`src/rtl/cm_ahb_pkg.sv`:
```
// Shared AHB encodings and request-stage FSM state type.
package cm_ahb_pkg;

  localparam logic [1:0] HTRANS_IDLE   = 2'b00;
  localparam logic [1:0] HTRANS_BUSY   = 2'b01;
  localparam logic [1:0] HTRANS_NONSEQ = 2'b10;
  localparam logic [1:0] HTRANS_SEQ    = 2'b11;

  localparam logic HRESP_OKAY  = 1'b0;
  localparam logic HRESP_ERROR = 1'b1;

  typedef enum logic [1:0] {
    ST_IDLE = 2'd0,
    ST_PEND = 2'd1,
    ST_OWN  = 2'd2
  } req_state_e;

  // A replayed beat starts a fresh burst after arbitration, so SEQ must become NONSEQ.
  function automatic logic [1:0] fwd_trans(input logic [1:0] t);
    return (t == HTRANS_SEQ) ? HTRANS_NONSEQ : t;
  endfunction

endpackage

```
`src/rtl/cm_ahb_addr_buf.sv`:
```
// One-entry AHB address-phase holding register; load wins over clear.
module cm_ahb_addr_buf
  import cm_ahb_pkg::*;
#(
  parameter int ADDR_WIDTH = 32
) (
  input  logic                  clk,
  input  logic                  rst_n,
  input  logic                  load_i,
  input  logic                  clear_i,
  input  logic [ADDR_WIDTH-1:0] haddr_i,
  input  logic [1:0]            htrans_i,
  input  logic                  hwrite_i,
  input  logic [2:0]            hsize_i,
  input  logic [2:0]            hburst_i,
  input  logic [3:0]            hprot_i,
  output logic                  valid_o,
  output logic [ADDR_WIDTH-1:0] haddr_o,
  output logic [1:0]            htrans_o,
  output logic                  hwrite_o,
  output logic [2:0]            hsize_o,
  output logic [2:0]            hburst_o,
  output logic [3:0]            hprot_o
);

  always_ff @(posedge clk or negedge rst_n) begin
    if (!rst_n) begin
      valid_o  <= 1'b0;
      haddr_o  <= '0;
      htrans_o <= HTRANS_IDLE;
      hwrite_o <= 1'b0;
      hsize_o  <= '0;
      hburst_o <= '0;
      hprot_o  <= '0;
    end else if (load_i) begin
      valid_o  <= 1'b1;
      haddr_o  <= haddr_i;
      htrans_o <= htrans_i;
      hwrite_o <= hwrite_i;
      hsize_o  <= hsize_i;
      hburst_o <= hburst_i;
      hprot_o  <= hprot_i;
    end else if (clear_i) begin
      valid_o  <= 1'b0;
    end
  end

endmodule

```
`src/rtl/cm_ahb_req_stage.sv`:
```
// AHB master-side request stage: buffers one address phase until the slave-port arbiter grants.
//   state   | meaning
//   ST_IDLE | no ownership, buffer empty
//   ST_PEND | one phase buffered, requesting
//   ST_OWN  | port granted, master address phase passes straight through
module cm_ahb_req_stage
  import cm_ahb_pkg::*;
#(
  parameter int                   ADDR_WIDTH = 32,
  parameter int                   PRI_WIDTH  = 1,
  parameter logic [PRI_WIDTH-1:0] PRI_VALUE  = '0
) (
  input  logic                  clk,
  input  logic                  rst_n,
  input  logic                  hsel,
  input  logic [ADDR_WIDTH-1:0] haddr,
  input  logic [1:0]            htrans,
  input  logic                  hwrite,
  input  logic [2:0]            hsize,
  input  logic [2:0]            hburst,
  input  logic [3:0]            hprot,
  input  logic                  hready,
  output logic                  hreadyout,
  output logic                  hresp,
  output logic                  req,
  output logic [PRI_WIDTH-1:0]  pri,
  input  logic                  gnt,
  output logic [ADDR_WIDTH-1:0] m_haddr,
  output logic [1:0]            m_htrans,
  output logic                  m_hwrite,
  output logic [2:0]            m_hsize,
  output logic [2:0]            m_hburst,
  output logic [3:0]            m_hprot,
  input  logic                  m_hready,
  input  logic                  m_hresp
);

  req_state_e            state_q, state_d;
  logic                  dp_q, dp_d;
  logic [ADDR_WIDTH-1:0] m_haddr_q;
  logic                  m_hwrite_q;
  logic [2:0]            m_hsize_q, m_hburst_q;
  logic [3:0]            m_hprot_q;

  logic                  buf_load, buf_clear, b_valid, b_hwrite;
  logic [ADDR_WIDTH-1:0] b_haddr;
  logic [1:0]            b_htrans;
  logic [2:0]            b_hsize, b_hburst;
  logic [3:0]            b_hprot;

  logic addr_vld, mst_active;

  assign addr_vld   = hsel & htrans[1] & hready;
  assign mst_active = hsel & (htrans != HTRANS_IDLE);

  cm_ahb_addr_buf #(.ADDR_WIDTH(ADDR_WIDTH)) u_addr_buf (
    .clk      (clk),
    .rst_n    (rst_n),
    .load_i   (buf_load),
    .clear_i  (buf_clear),
    .haddr_i  (haddr),
    .htrans_i (htrans),
    .hwrite_i (hwrite),
    .hsize_i  (hsize),
    .hburst_i (hburst),
    .hprot_i  (hprot),
    .valid_o  (b_valid),
    .haddr_o  (b_haddr),
    .htrans_o (b_htrans),
    .hwrite_o (b_hwrite),
    .hsize_o  (b_hsize),
    .hburst_o (b_hburst),
    .hprot_o  (b_hprot)
  );

  always_comb begin
    state_d   = state_q;
    buf_load  = 1'b0;
    buf_clear = 1'b0;
    req       = 1'b0;
    m_htrans  = HTRANS_IDLE;
    m_haddr   = m_haddr_q;
    m_hwrite  = m_hwrite_q;
    m_hsize   = m_hsize_q;
    m_hburst  = m_hburst_q;
    m_hprot   = m_hprot_q;
    unique case (state_q)
      ST_IDLE: begin
        if (addr_vld) begin
          buf_load = 1'b1;
          state_d  = ST_PEND;
        end
      end
      ST_PEND: begin
        req = 1'b1;
        if (gnt) begin
          buf_clear = 1'b1;
          state_d   = ST_OWN;
          m_htrans  = fwd_trans(b_htrans);
          m_haddr   = b_haddr;
          m_hwrite  = b_hwrite;
          m_hsize   = b_hsize;
          m_hburst  = b_hburst;
          m_hprot   = b_hprot;
        end
      end
      ST_OWN: begin
        req      = mst_active | dp_q;
        m_htrans = hsel ? htrans : HTRANS_IDLE;
        m_haddr  = haddr;
        m_hwrite = hwrite;
        m_hsize  = hsize;
        m_hburst = hburst;
        m_hprot  = hprot;
        // Losing the grant while the master issues: park that phase for replay.
        if (!gnt && addr_vld) begin
          buf_load = 1'b1;
          state_d  = ST_PEND;
        end else if (gnt && !mst_active && !b_valid) begin
          state_d = ST_IDLE;
        end
      end
      default: state_d = ST_IDLE;
    endcase
  end

  assign dp_d      = m_hready ? (gnt & m_htrans[1]) : dp_q;
  assign hreadyout = dp_q ? m_hready : ~b_valid;
  assign hresp     = dp_q ? m_hresp : HRESP_OKAY;
  assign pri       = PRI_VALUE;

  always_ff @(posedge clk or negedge rst_n) begin
    if (!rst_n) begin
      state_q    <= ST_IDLE;
      dp_q       <= 1'b0;
      m_haddr_q  <= '0;
      m_hwrite_q <= 1'b0;
      m_hsize_q  <= '0;
      m_hburst_q <= '0;
      m_hprot_q  <= '0;
    end else begin
      state_q    <= state_d;
      dp_q       <= dp_d;
      m_haddr_q  <= m_haddr;
      m_hwrite_q <= m_hwrite;
      m_hsize_q  <= m_hsize;
      m_hburst_q <= m_hburst;
      m_hprot_q  <= m_hprot;
    end
  end

endmodule

```
`config.mk`:
```
export PLATFORM = asap7
export DESIGN_NAME = cm_ahb_req_stage
export DESIGN_NICKNAME = d
export VERILOG_FILES = /design/src/rtl/cm_ahb_pkg.sv /design/src/rtl/cm_ahb_addr_buf.sv /design/src/rtl/cm_ahb_req_stage.sv
export SDC_FILE = /design/constraint.sdc
export NUM_CORES = 1
export LEC_CHECK = 0
export ABC_AREA = 1
export BUFFER_PORTS_ARGS = -buffer_cell BUFx2_ASAP7_75t_R
export CORE_MARGIN = 1
export CORE_UTILIZATION = 45
export CORNER = WC
export DETAILED_ROUTE_END_ITERATION = 10
export HOLD_SLACK_MARGIN = 6.0
export MAX_ROUTING_LAYER = M5
export PLACE_DENSITY = 0.74
export SLEW_MARGIN = 5
export SYNTH_ARGS = -nofsm -noshare
export SYNTH_HDL_FRONTEND = slang
export SYNTH_SLANG_ARGS = --single-unit
```
`constraint.sdc`:
```
# times in ps, capacitances in fF
create_clock -name clk -period 340 [get_ports clk]
set_clock_uncertainty 15 [all_clocks]
set_input_delay 34 -clock clk [delete_from_list [all_inputs] [get_ports clk]]
set_output_delay 34 -clock clk [all_outputs]
set_load 2 [all_outputs]
```
==> run metrics, run 1 <==
number of nets at the end of the flow=1065; initial drt markers=roughly 120; clock transition time at the flip-flop clock pins of the worst setup and hold paths=39 ps; FF-to-FF path depth=8; TritonCTS clock tree=done; number of warnings reported in the yosys synthesis log=1; setup slack on the worst flop-to-flop path=-91 ps; crit-path max FO=36; Relative slew margins=0.3909; ratio of total power to cell area=about 12000 nW/µm²; crit start category=register; total of flip-flops plus latches after synthesis=just over 90; most area-consuming cells after synthesis=DFFASRHQNx1_ASAP7_75t_R (42%), NOR2x1_ASAP7_75t_R (14%), NAND2x1_ASAP7_75t_R (9.3%); initial standard-cell utilization of the core=0.4538; Sum Neg Setup Slack=-12954 ps; cell area after placement=101.0 µm²; part of the power in combinational logic=0.564; overall die width=around 16 µm; outcome=finished with violations; Buf+Inv Stages, Crit Path=3; reported net switching power=approximately 0.51 mW; Max Buffers Root-to-Sink=2; Root Buffer Master=BUFx4_ASAP7_75t_R; setup violators final=139; Seq pwr share=0.333; Tot GR Track Use=0.1184; total number of cells along the worst setup path=6; synthesized area=83.03 µm²; standard-cell rows=50; y dimension of the die=between 15 and 20 µm; Cell Int Power=0.8710 mW; total number of H-tree levels=3; max-slew violation total from the final report=0; mean post-synth cell area=~0.14 µm²; chain of cells forming the critical path=INVx3 > NOR2x2 > BUFx12f > OR3x1 > NAND3x1 > BUFx2; fraction of power spent switching nets=0.3696; data arrival at the endpoint of the critical path=roughly 460 ps; number of buffers created by CTS=9; critical path required time=291 ps; post-route fraction of the period consumed by the critical path=1.508; Max Cap Viol=0; layout cell share with drive strength beyond 1=0.3687; number of different library cells in the post-synthesis netlist=27; Skew-Pair Late Insertion Delay=95 ps; crit path setup slack, layout=-172.6 ps; RSZ-0062 raised after global routing=true; mean number of vias per cell=5.965; transition at the pin with the smallest max-transition slack=194.9 ps; post-route design area=approximately 120 µm²; diodes inserted=0; worst stage delay on the critical path=126 ps; vias in the first global route=6455; hold path cells=3; Post-Synthesis Cells=610; crit path kind=register to output pin; clock share of power=0.103; number of input and output port buffers inserted=99; cell type group with the largest total delay on the critical path=flip-flops; gr ovfl total=0; post-synthesis to final-layout area growth=41.93%; peak ir drop on the vdd network=approximately 3.5 mV; worst hold path class=input port to register; cell leakage power=1290 nW; Hold Fails Final Rpt=0; violations in the final reports=setup timing; maximum operating frequency=slightly below 2000 MHz; HPWL after DPL=1186 µm; largest net degree at the start of global routing=37; cell accounting for the most synthesized area=DFFASRHQNx1_ASAP7_75t_R; placer congestion estimate=0.5843; via count=6663; drt drc=0; critical-path cell with the highest stage delay=DFFASRHQNx1_ASAP7_75t_R; share of Yosys cell area claimed by the top area cell type=0.4200; crit path time final=between 500 and 600 ps; Core ar.=183.0 µm²; I/O pin count=101; register area share after synthesis=0.4200; remaining antenna violation count=0; number of iterations in the first detailed-routing pass=4; filler cell count=919; wire length of the first global-routing pass=2920 µm; TritonCTS sink count=92; wire length per cell=1.631 µm; Die Outline Area=242.8 µm²; total wire length after detailed routing=1822 µm; nature of the critical path endpoint=output pin
==> power groups by stage <==
stage	Clock [mW]	Sequential [mW]	Combinational [mW]
6_report	0.143	0.460	0.781
5_1_grt	0.152	0.466	0.816
3_5_place_dp	0	0.469	0.678
4_1_cts	0.144	0.460	0.749
3_3_place_gp	0	0.468	0.672
2_1_floorplan	0	0.462	0.486
==> area by class of cell <==
type | count | area [µm²] | share of cell area
Tie cell | 93 | 4.068 | 0.03452
Timing Repair Buffer | 344 | 30.05 | 0.2550
Tap cell | 100 | 2.916 | 0.02474
Clock buffer | 14 | 1.516 | 0.01287
Multi-Input combinational cell | 419 | 41.93 | 0.3558
Sequential cell | 92 | 34.88 | 0.2959
Clock inverter | 1 | 0.07290 | 0.0006186
Inverter | 54 | 2.420 | 0.02054
==> what timing repair did <==
| action | in CTS | in global routing |
|---|---|---|
| hold buffers | 143 | 2 |
| hold endpoints to repair | 117 | 1 |
| cloned | 1 | 4 |
| setup buffers | 2 | 14 |
| resized for setup | 71 | 44 |
| endpoints found under the setup margin | 140 | 140 |
| pin swaps | 8 | 8 |
==> path summary, 6_finish.rpt <==
kind	from	end
setup / recovery	state_q[0]	m_hburst[0]
hold / removal	gnt	state_q[0]
setup reg to reg	state_q[0]	u_addr_buf.haddr_o[28]
hold reg to reg	u_addr_buf.haddr_o[14]	u_addr_buf.haddr_o[14]
max in group asynchronous	rst_n	u_addr_buf.haddr_o[30]
min in group asynchronous	rst_n	u_addr_buf.haddr_o[11]
==> sequential cells by signal (all words and copies together), names as in the netlist <==
signal / flops
dp_q: 1
m_haddr_q: 32
m_hburst_q: 3
m_hprot_q: 4
m_hsize_q: 3
m_hwrite_q: 1
state_q: 2
u_addr_buf.haddr_o: 32
u_addr_buf.hburst_o: 3
u_addr_buf.hprot_o: 4
u_addr_buf.hsize_o: 3
u_addr_buf.htrans_o: 2
u_addr_buf.hwrite_o: 1
u_addr_buf.valid_o: 1
==> through the flow <==
stage	util	hold slack, ps	power, mW	instances	setup WS [ps]
6_report	0.6441	14.15	1.384	1117	-172.6
2_1_floorplan	-	-9.248	0.9483	701	-32.58
4_1_cts	0.6269	7.627	1.354	1097	-169.1
3_3_place_gp	0.5517	52.11	1.140	936	-66.27
5_1_grt	0.6441	10.55	1.435	1117	-188.1
3_5_place_dp	0.5517	52.55	1.146	936	-70.78
==> synthesized netlist by cell type, drive strengths merged <==
| master | instances |
|---|---|
| AND2 | 3 |
| AND3 | 2 |
| AO21 | 45 |
| AO32 | 1 |
| AOI21 | 44 |
| AOI211 | 1 |
| AOI22 | 1 |
| BUF | 43 |
| DFFASRHQN | 92 |
| INV | 54 |
| NAND2 | 90 |
| NAND3 | 45 |
| NOR2 | 137 |
| OA21 | 2 |
| OAI21 | 3 |
| OR2 | 2 |
| OR3 | 43 |
| TIEHI | 1 |
| TIELO | 1 |
==> tightest hold or removal path, cell delays in order <==
cell                delay, ps
BUFx4_ASAP7_75t_R          44
INVx1_ASAP7_75t_R          31
AO21x1_ASAP7_75t_R         38
==> layer usage <==
| metal | global-route usage | routed length, µm | vias to the layer above |
|---|---|---|---|
| M7 | - | 0 | - |
| M2 | 0.1989 | 651 | 3595 |
| M5 | 0.02996 | 75 | 0 |
| M6 | - | 0 | 0 |
| M1 | - | - | 2636 |
| M4 | 0.02013 | 153 | 79 |
| M3 | 0.1937 | 942 | 353 |
==> cells by family (layout without fill, tap and decap cells) <==
family	Yosys count	count (layout)	share of synthesized area
other	2	93	0.001054
flip-flops	92	92	0.4200
buffers and inverters	97	413	0.07392
AO/OA/AOI/OAI	97	97	0.1212
AND/OR/NAND/NOR	322	322	0.3838
==> layout by cell type (no fill, tap or decap), types with 8 or more instances in the layout <==
cell type	synthesis	routed
AO21x1_ASAP7_75t_R	45	45
AOI21x1_ASAP7_75t_R	44	44
BUFx12f_ASAP7_75t_R	0	8
BUFx2_ASAP7_75t_R	24	229
BUFx3_ASAP7_75t_R	10	77
BUFx4_ASAP7_75t_R	1	12
BUFx6f_ASAP7_75t_R	3	26
DFFASRHQNx1_ASAP7_75t_R	92	92
INVx1_ASAP7_75t_R	53	51
NAND2x1_ASAP7_75t_R	88	88
NAND3x1_ASAP7_75t_R	44	44
NOR2x1_ASAP7_75t_R	134	134
OR3x1_ASAP7_75t_R	43	43
TIEHIx1_ASAP7_75t_R	1	92
(Power assumes the default switching activity.)
==> run 2: changes to the inputs <==
--- a/config.mk
+++ b/config.mk
@@ -11,4 +11,5 @@
 export CORE_UTILIZATION = 45
 export CORNER = WC
+export CTS_BUF_LIST = BUFx8_ASAP7_75t_R
 export DETAILED_ROUTE_END_ITERATION = 10
 export HOLD_SLACK_MARGIN = 6.0
==> constraint.sdc (replaced) <==
# times in ps, capacitances in fF
create_clock -name clk -period 340 [get_ports clk]
set_clock_uncertainty 15 [all_clocks]
set_input_delay 68 -clock clk [delete_from_list [all_inputs] [get_ports clk]]
set_output_delay 68 -clock clk [all_outputs]
set_load 2 [all_outputs]
==> run metrics, run 2 (synthesis results as in run 1) <==
post-route fraction of the period consumed by the critical path=1.542; FF-to-FF path depth=9; remaining antenna violation count=0; nature of the critical path endpoint=output pin; outcome=finished with violations; Post-Layout Cell Count=between 1000 and 1500; worst setup path endpoint=m_haddr[6]; WL M4=184 µm; max-slew violation total from the final report=0; worst stage delay on the critical path=106 ps; Cell Int Power=0.9057 mW; leading cell type in the layout, fill and taps excluded=BUFx2_ASAP7_75t_R; mean number of vias per cell=6.146; crit-path max FO=24; largest net degree at the start of global routing=31; cell type group with the largest total delay on the critical path=buffers and inverters; Buf+Inv Stages, Crit Path=4; Cell Count Post-Placement=946; clock share of power=0.115; number of buffers created by CTS=9; RSZ-0062 raised after global routing=true; placer congestion estimate=0.5736; setup violators final=approximately 140; Relative slew margins=0.6193; TritonCTS clock tree=done; wire length on M3=approximately 910 µm; clock transition time at the flip-flop clock pins of the worst setup and hold paths=approximately 26 ps; Max Buffers Root-to-Sink=2; total wire length after detailed routing=1879 µm; Core ar.=183.0 µm²; Max Cap Viol=0; Hold Fails Final Rpt=0; standard-cell rows=50; layout cell share with drive strength beyond 1=0.3210; TritonCTS sink count=just over 90; I/O pin count=between 100 and 150; chain of cells forming the critical path=BUFx3 > NOR2x2 > BUFx12f > BUFx2 > NAND2x1 > NAND3x1 > BUFx3; most frequent cells in the layout=BUFx2_ASAP7_75t_R (136), NOR2x1_ASAP7_75t_R (135), DFFASRHQNx1_ASAP7_75t_R (92), TIEHIx1_ASAP7_75t_R (92), NAND2x1_ASAP7_75t_R (86); total number of H-tree levels=3; setup slack on the worst flop-to-flop path=-100 ps; startpoint of the lowest-slack register-to-register path=state_q[0]; Tot GR Track Use=0.1237; data arrival at the endpoint of the critical path=about 440 ps; crit path kind=register to output pin; hold slack final=16.16 ps; Skew-Pair Late Insertion Delay=78 ps; crit path setup slack, layout=-184.3 ps; diodes inserted=0; cell leakage power=1359 nW; reported net switching power=0.5216 mW; critical path required time=257 ps; startpoint of the worst setup timing path=state_q[0]; vias in the first global route=roughly 6000; overall die width=15.58 µm; largest registers ranked by flip-flop count=m_haddr_q: 32 flops, u_addr_buf.haddr_o: 32 flops; maximum operating frequency=1907 MHz; Root Buffer Master=BUFx8_ASAP7_75t_R; total number of cells along the worst setup path=7; violations in the final reports=setup timing; number of iterations in the first detailed-routing pass=4; y dimension of the die=roughly 16 µm; end-of-flow core utilization=0.6331; ratio of total power to cell area=about 12000 nW/µm²; gr ovfl total=0; wl on M2=724 µm; critical-path cell with the highest stage delay=DFFASRHQNx1_ASAP7_75t_R; wire length of the first global-routing pass=about 3000 µm; crit start category=register; via count=6435; Die Outline Area=around 240 µm²; initial standard-cell utilization of the core=0.4538; post-synthesis to final-layout area growth=39.53%; fraction of power spent switching nets=0.3651; transition at the pin with the smallest max-transition slack=approximately 120 ps; crit path time final=524.3 ps; wire length per cell=1.795 µm; peak ir drop on the vdd network=3.136 mV; worst hold path class=input port to asynchronous set/reset pin; Sum Neg Setup Slack=-13791 ps; HPWL after DPL=1191 µm; initial drt markers=roughly 100; number of input and output port buffers inserted=99; cell type with the highest occurrence count on the critical path=BUFx3_ASAP7_75t_R; part of the power in combinational logic=0.561; Worst R2R End=u_addr_buf.hburst_o[1]; drt drc=0; Seq pwr share=0.324; number of nets at the end of the flow=just under 1000
[run 2: through the flow]
stage / cell area [µm²] / total power [mW] / setup slack (ps)
2_1_floorplan: 87.79 / 0.9514 / -56.53
6_report: 115.9 / 1.429 / -184.3
4_1_cts: 112.7 / 1.407 / -181.5
3_5_place_dp: 101.9 / 1.147 / -104.1
5_1_grt: 115.9 / 1.485 / -196.8
3_3_place_gp: 101.9 / 1.141 / -95.83
[run 2: layout make-up]
cell class,count,area (µm²)
Tap cell,100,2.916
Multi-Input combinational cell,420,42.14
Timing Repair Buffer,273,27.38
Sequential cell,92,34.88
Inverter,54,2.464
Clock buffer,10,1.750
Clock inverter,5,0.2624
Fill cell,975,67.13
Tie cell,93,4.068
[run 2: what timing repair did]
| action | 4_1_cts | 5_1_grt |
|---|---|---|
| pin swaps | 12 | 7 |
| resized for setup | 106 | 39 |
| gates cloned | 11 | 3 |
| hold buffers | 45 | 1 |
| setup buffers | 14 | 15 |
| hold endpoints to repair | 69 | 1 |
| endpoints found under the setup margin | 139 | 139 |
[run 2: how the worst min path moves through the flow]
stage,slack (ps),startpoint,depth (start not counted),endpoint
2_1_floorplan,25,rst_n,0,dp_q
3_3_place_gp,85,rst_n,1,m_hprot_q[1]
3_5_place_dp,85,rst_n,1,m_hprot_q[1]
4_1_cts,7,m_hready,3,dp_q
5_1_grt,15,rst_n,2,m_hprot_q[1]
6_report,16,rst_n,2,u_addr_buf.hprot_o[1]
[run 2: metal layers]
metal	share of wire	GRT usage
M7	0	-
M6	0	-
M5	0.033	0.03030
M4	0.098	0.01980
M3	0.48	0.1884
M2	0.39	0.2266
[run 2: power by group through the flow]
| stage | registers [mW] | clock network [mW] | logic (mW) |
|---|---|---|---|
| finish | 0.463 | 0.165 | 0.801 |
| global route | 0.469 | 0.175 | 0.841 |
| CTS | 0.463 | 0.167 | 0.777 |
| detailed placement | 0.469 | 0 | 0.678 |
| global placement | 0.468 | 0 | 0.673 |
| floorplan | 0.462 | 0 | 0.489 |
==> run 3: changes to the inputs <==
Settings changed: CTS_CLUSTER_DIAMETER from default to 20, SKIP_CTS_REPAIR_TIMING from default to 1.
==> run metrics, run 3 (synthesis results as in run 1) <==
outcome=finished with violations; violations in the final reports=setup timing; Die Outline Area=~240 µm²; startpoint of the lowest-slack register-to-register path=state_q[1]; leading cell type in the layout, fill and taps excluded=NOR2x1_ASAP7_75t_R; Hold Startpoint=haddr[8]; chain of cells forming the critical path=INVx2 > NOR2x2 > BUFx6f > BUFx6f > BUFx12f > OR3x1 > NAND3x1 > BUFx3; Hold Fails Final Rpt=0; TritonCTS clock tree=done; via count=6286; Tot GR Track Use=0.1093; Sum Neg Setup Slack=-14339 ps; startpoint of the worst setup timing path=state_q[1]; end point of the worst hold path=u_addr_buf.haddr_o[8]; total number of H-tree levels=3; I/O pin count=101; number of buffers created by CTS=9; y dimension of the die=15.58 µm; cell type with the highest occurrence count on the critical path=BUFx6f_ASAP7_75t_R; cell type group with the largest total delay on the critical path=buffers and inverters; layout cell share with drive strength beyond 1=0.3120; diodes inserted=0; hold path cells=3; crit path setup slack, layout=-196.7 ps; post-route fraction of the period consumed by the critical path=1.578; number of iterations in the first detailed-routing pass=4; critical-path cell with the highest stage delay=DFFASRHQNx1_ASAP7_75t_R; crit path time final=roughly 540 ps; Skew-Pair Late Insertion Delay=78 ps; largest registers ranked by flip-flop count=m_haddr_q: 32 flops, u_addr_buf.haddr_o: 32 flops; RSZ-0062 raised after global routing=true; max-slew violation total from the final report=0; drt drc=0; post-synthesis to final-layout area growth=37.09%; Max Cap Viol=0; HPWL after DPL=1191 µm; data arrival at the endpoint of the critical path=between 400 and 500 ps; Root Buffer Master=BUFx8_ASAP7_75t_R; TritonCTS sink count=92; transition at the pin with the smallest max-transition slack=119.9 ps; wire length per cell=1.719 µm; standard-cell rows=50; initial standard-cell utilization of the core=0.4538; worst stage delay on the critical path=113 ps; FF-to-FF path depth=9; number of nets at the end of the flow=984; gr ovfl total=0; Relative slew margins=0.6253; Core ar.=183.0 µm²; Buf+Inv Stages, Crit Path=5; crit-path max FO=6; vias in the first global route=5554; cell leakage power=between 1000 and 1500 nW; mean number of vias per cell=6.068; overall die width=15.58 µm; wire length of the first global-routing pass=2634 µm; remaining antenna violation count=0; dpl ws=-104.1 ps; setup slack on the worst flop-to-flop path=-93 ps; worst hold path class=input port to register; filler cell count=987; crit path kind=register to output pin; maximum operating frequency=~1900 MHz; Worst R2R End=m_haddr_q[2]; crit start category=register; clock transition time at the flip-flop clock pins of the worst setup and hold paths=25 ps; number of input and output port buffers inserted=99; ratio of total power to cell area=12330 nW/µm²; Max Buffers Root-to-Sink=2; critical path required time=257 ps; total wire length after detailed routing=roughly 1800 µm; largest net degree at the start of global routing=31; most frequent cells in the layout=NOR2x1_ASAP7_75t_R (134), BUFx2_ASAP7_75t_R (132), DFFASRHQNx1_ASAP7_75t_R (92), TIEHIx1_ASAP7_75t_R (92), NAND2x1_ASAP7_75t_R (87); initial drt markers=96; peak ir drop on the vdd network=3.140 mV; placer congestion estimate=0.5736; setup violators final=139; nature of the critical path endpoint=output pin
[run 3: changes by cell type in the layout (fill, tap and decap cells not counted), sizes merged]
cell  delta
NOR2     -1
BUF     -10
[run 3: power breakdown]
group          switching [mW]  total [mW]  internal (mW)
Combinational           0.371       0.775          0.404
Clock                  0.0830       0.164         0.0809
Sequential             0.0571       0.464          0.407
Total                   0.511        1.40          0.891
[run 3: metal layers]
layer  wire length (µm)  up-vias  track usage
M5                   60        0      0.02862
M6                    0        0            -
M3                  846      342       0.1582
M2                  700     3410       0.2068
M1                    -     2474            -
M7                    0        -            -
M4                  173       60      0.01932
[run 3: worst max path at each step]
stage,endpoint,cells after the start
final,m_haddr[7],8
after global routing,m_haddr[7],8
after CTS,m_haddr[16],6
after detailed placement,m_haddr[16],6
after global placement,m_haddr[18],6
after floorplan,m_haddr[30],5
[run 3: through the flow]
step	hold WS, ps	cell area [µm²]	std cells	util	power (mW)
final	6.120	113.8	1036	0.6221	1.403
after floorplan	24.75	87.79	701	-	0.9514
after global placement	84.82	101.9	946	0.5571	1.141
after detailed placement	85.38	101.9	946	0.5571	1.147
after CTS	-7.285	104.0	961	0.5681	1.312
after global routing	6.460	113.8	1036	0.6221	1.459
[run 3: worst min-delay path, cell delays in order]
cell and delay (ps):
BUFx2_ASAP7_75t_R 27, AOI21x1_ASAP7_75t_R 13, NOR2x1_ASAP7_75t_R 13
[run 3: cell type report]
class | count | area [µm²] | area share
Tie cell | 93 | 4.068 | 0.03574
Multi-Input combinational cell | 419 | 41.99 | 0.3689
Timing Repair Buffer | 263 | 25.54 | 0.2244
Clock inverter | 5 | 0.2624 | 0.002306
Inverter | 54 | 2.420 | 0.02126
Sequential cell | 92 | 34.88 | 0.3064
Clock buffer | 10 | 1.750 | 0.01537
Tap cell | 100 | 2.916 | 0.02562
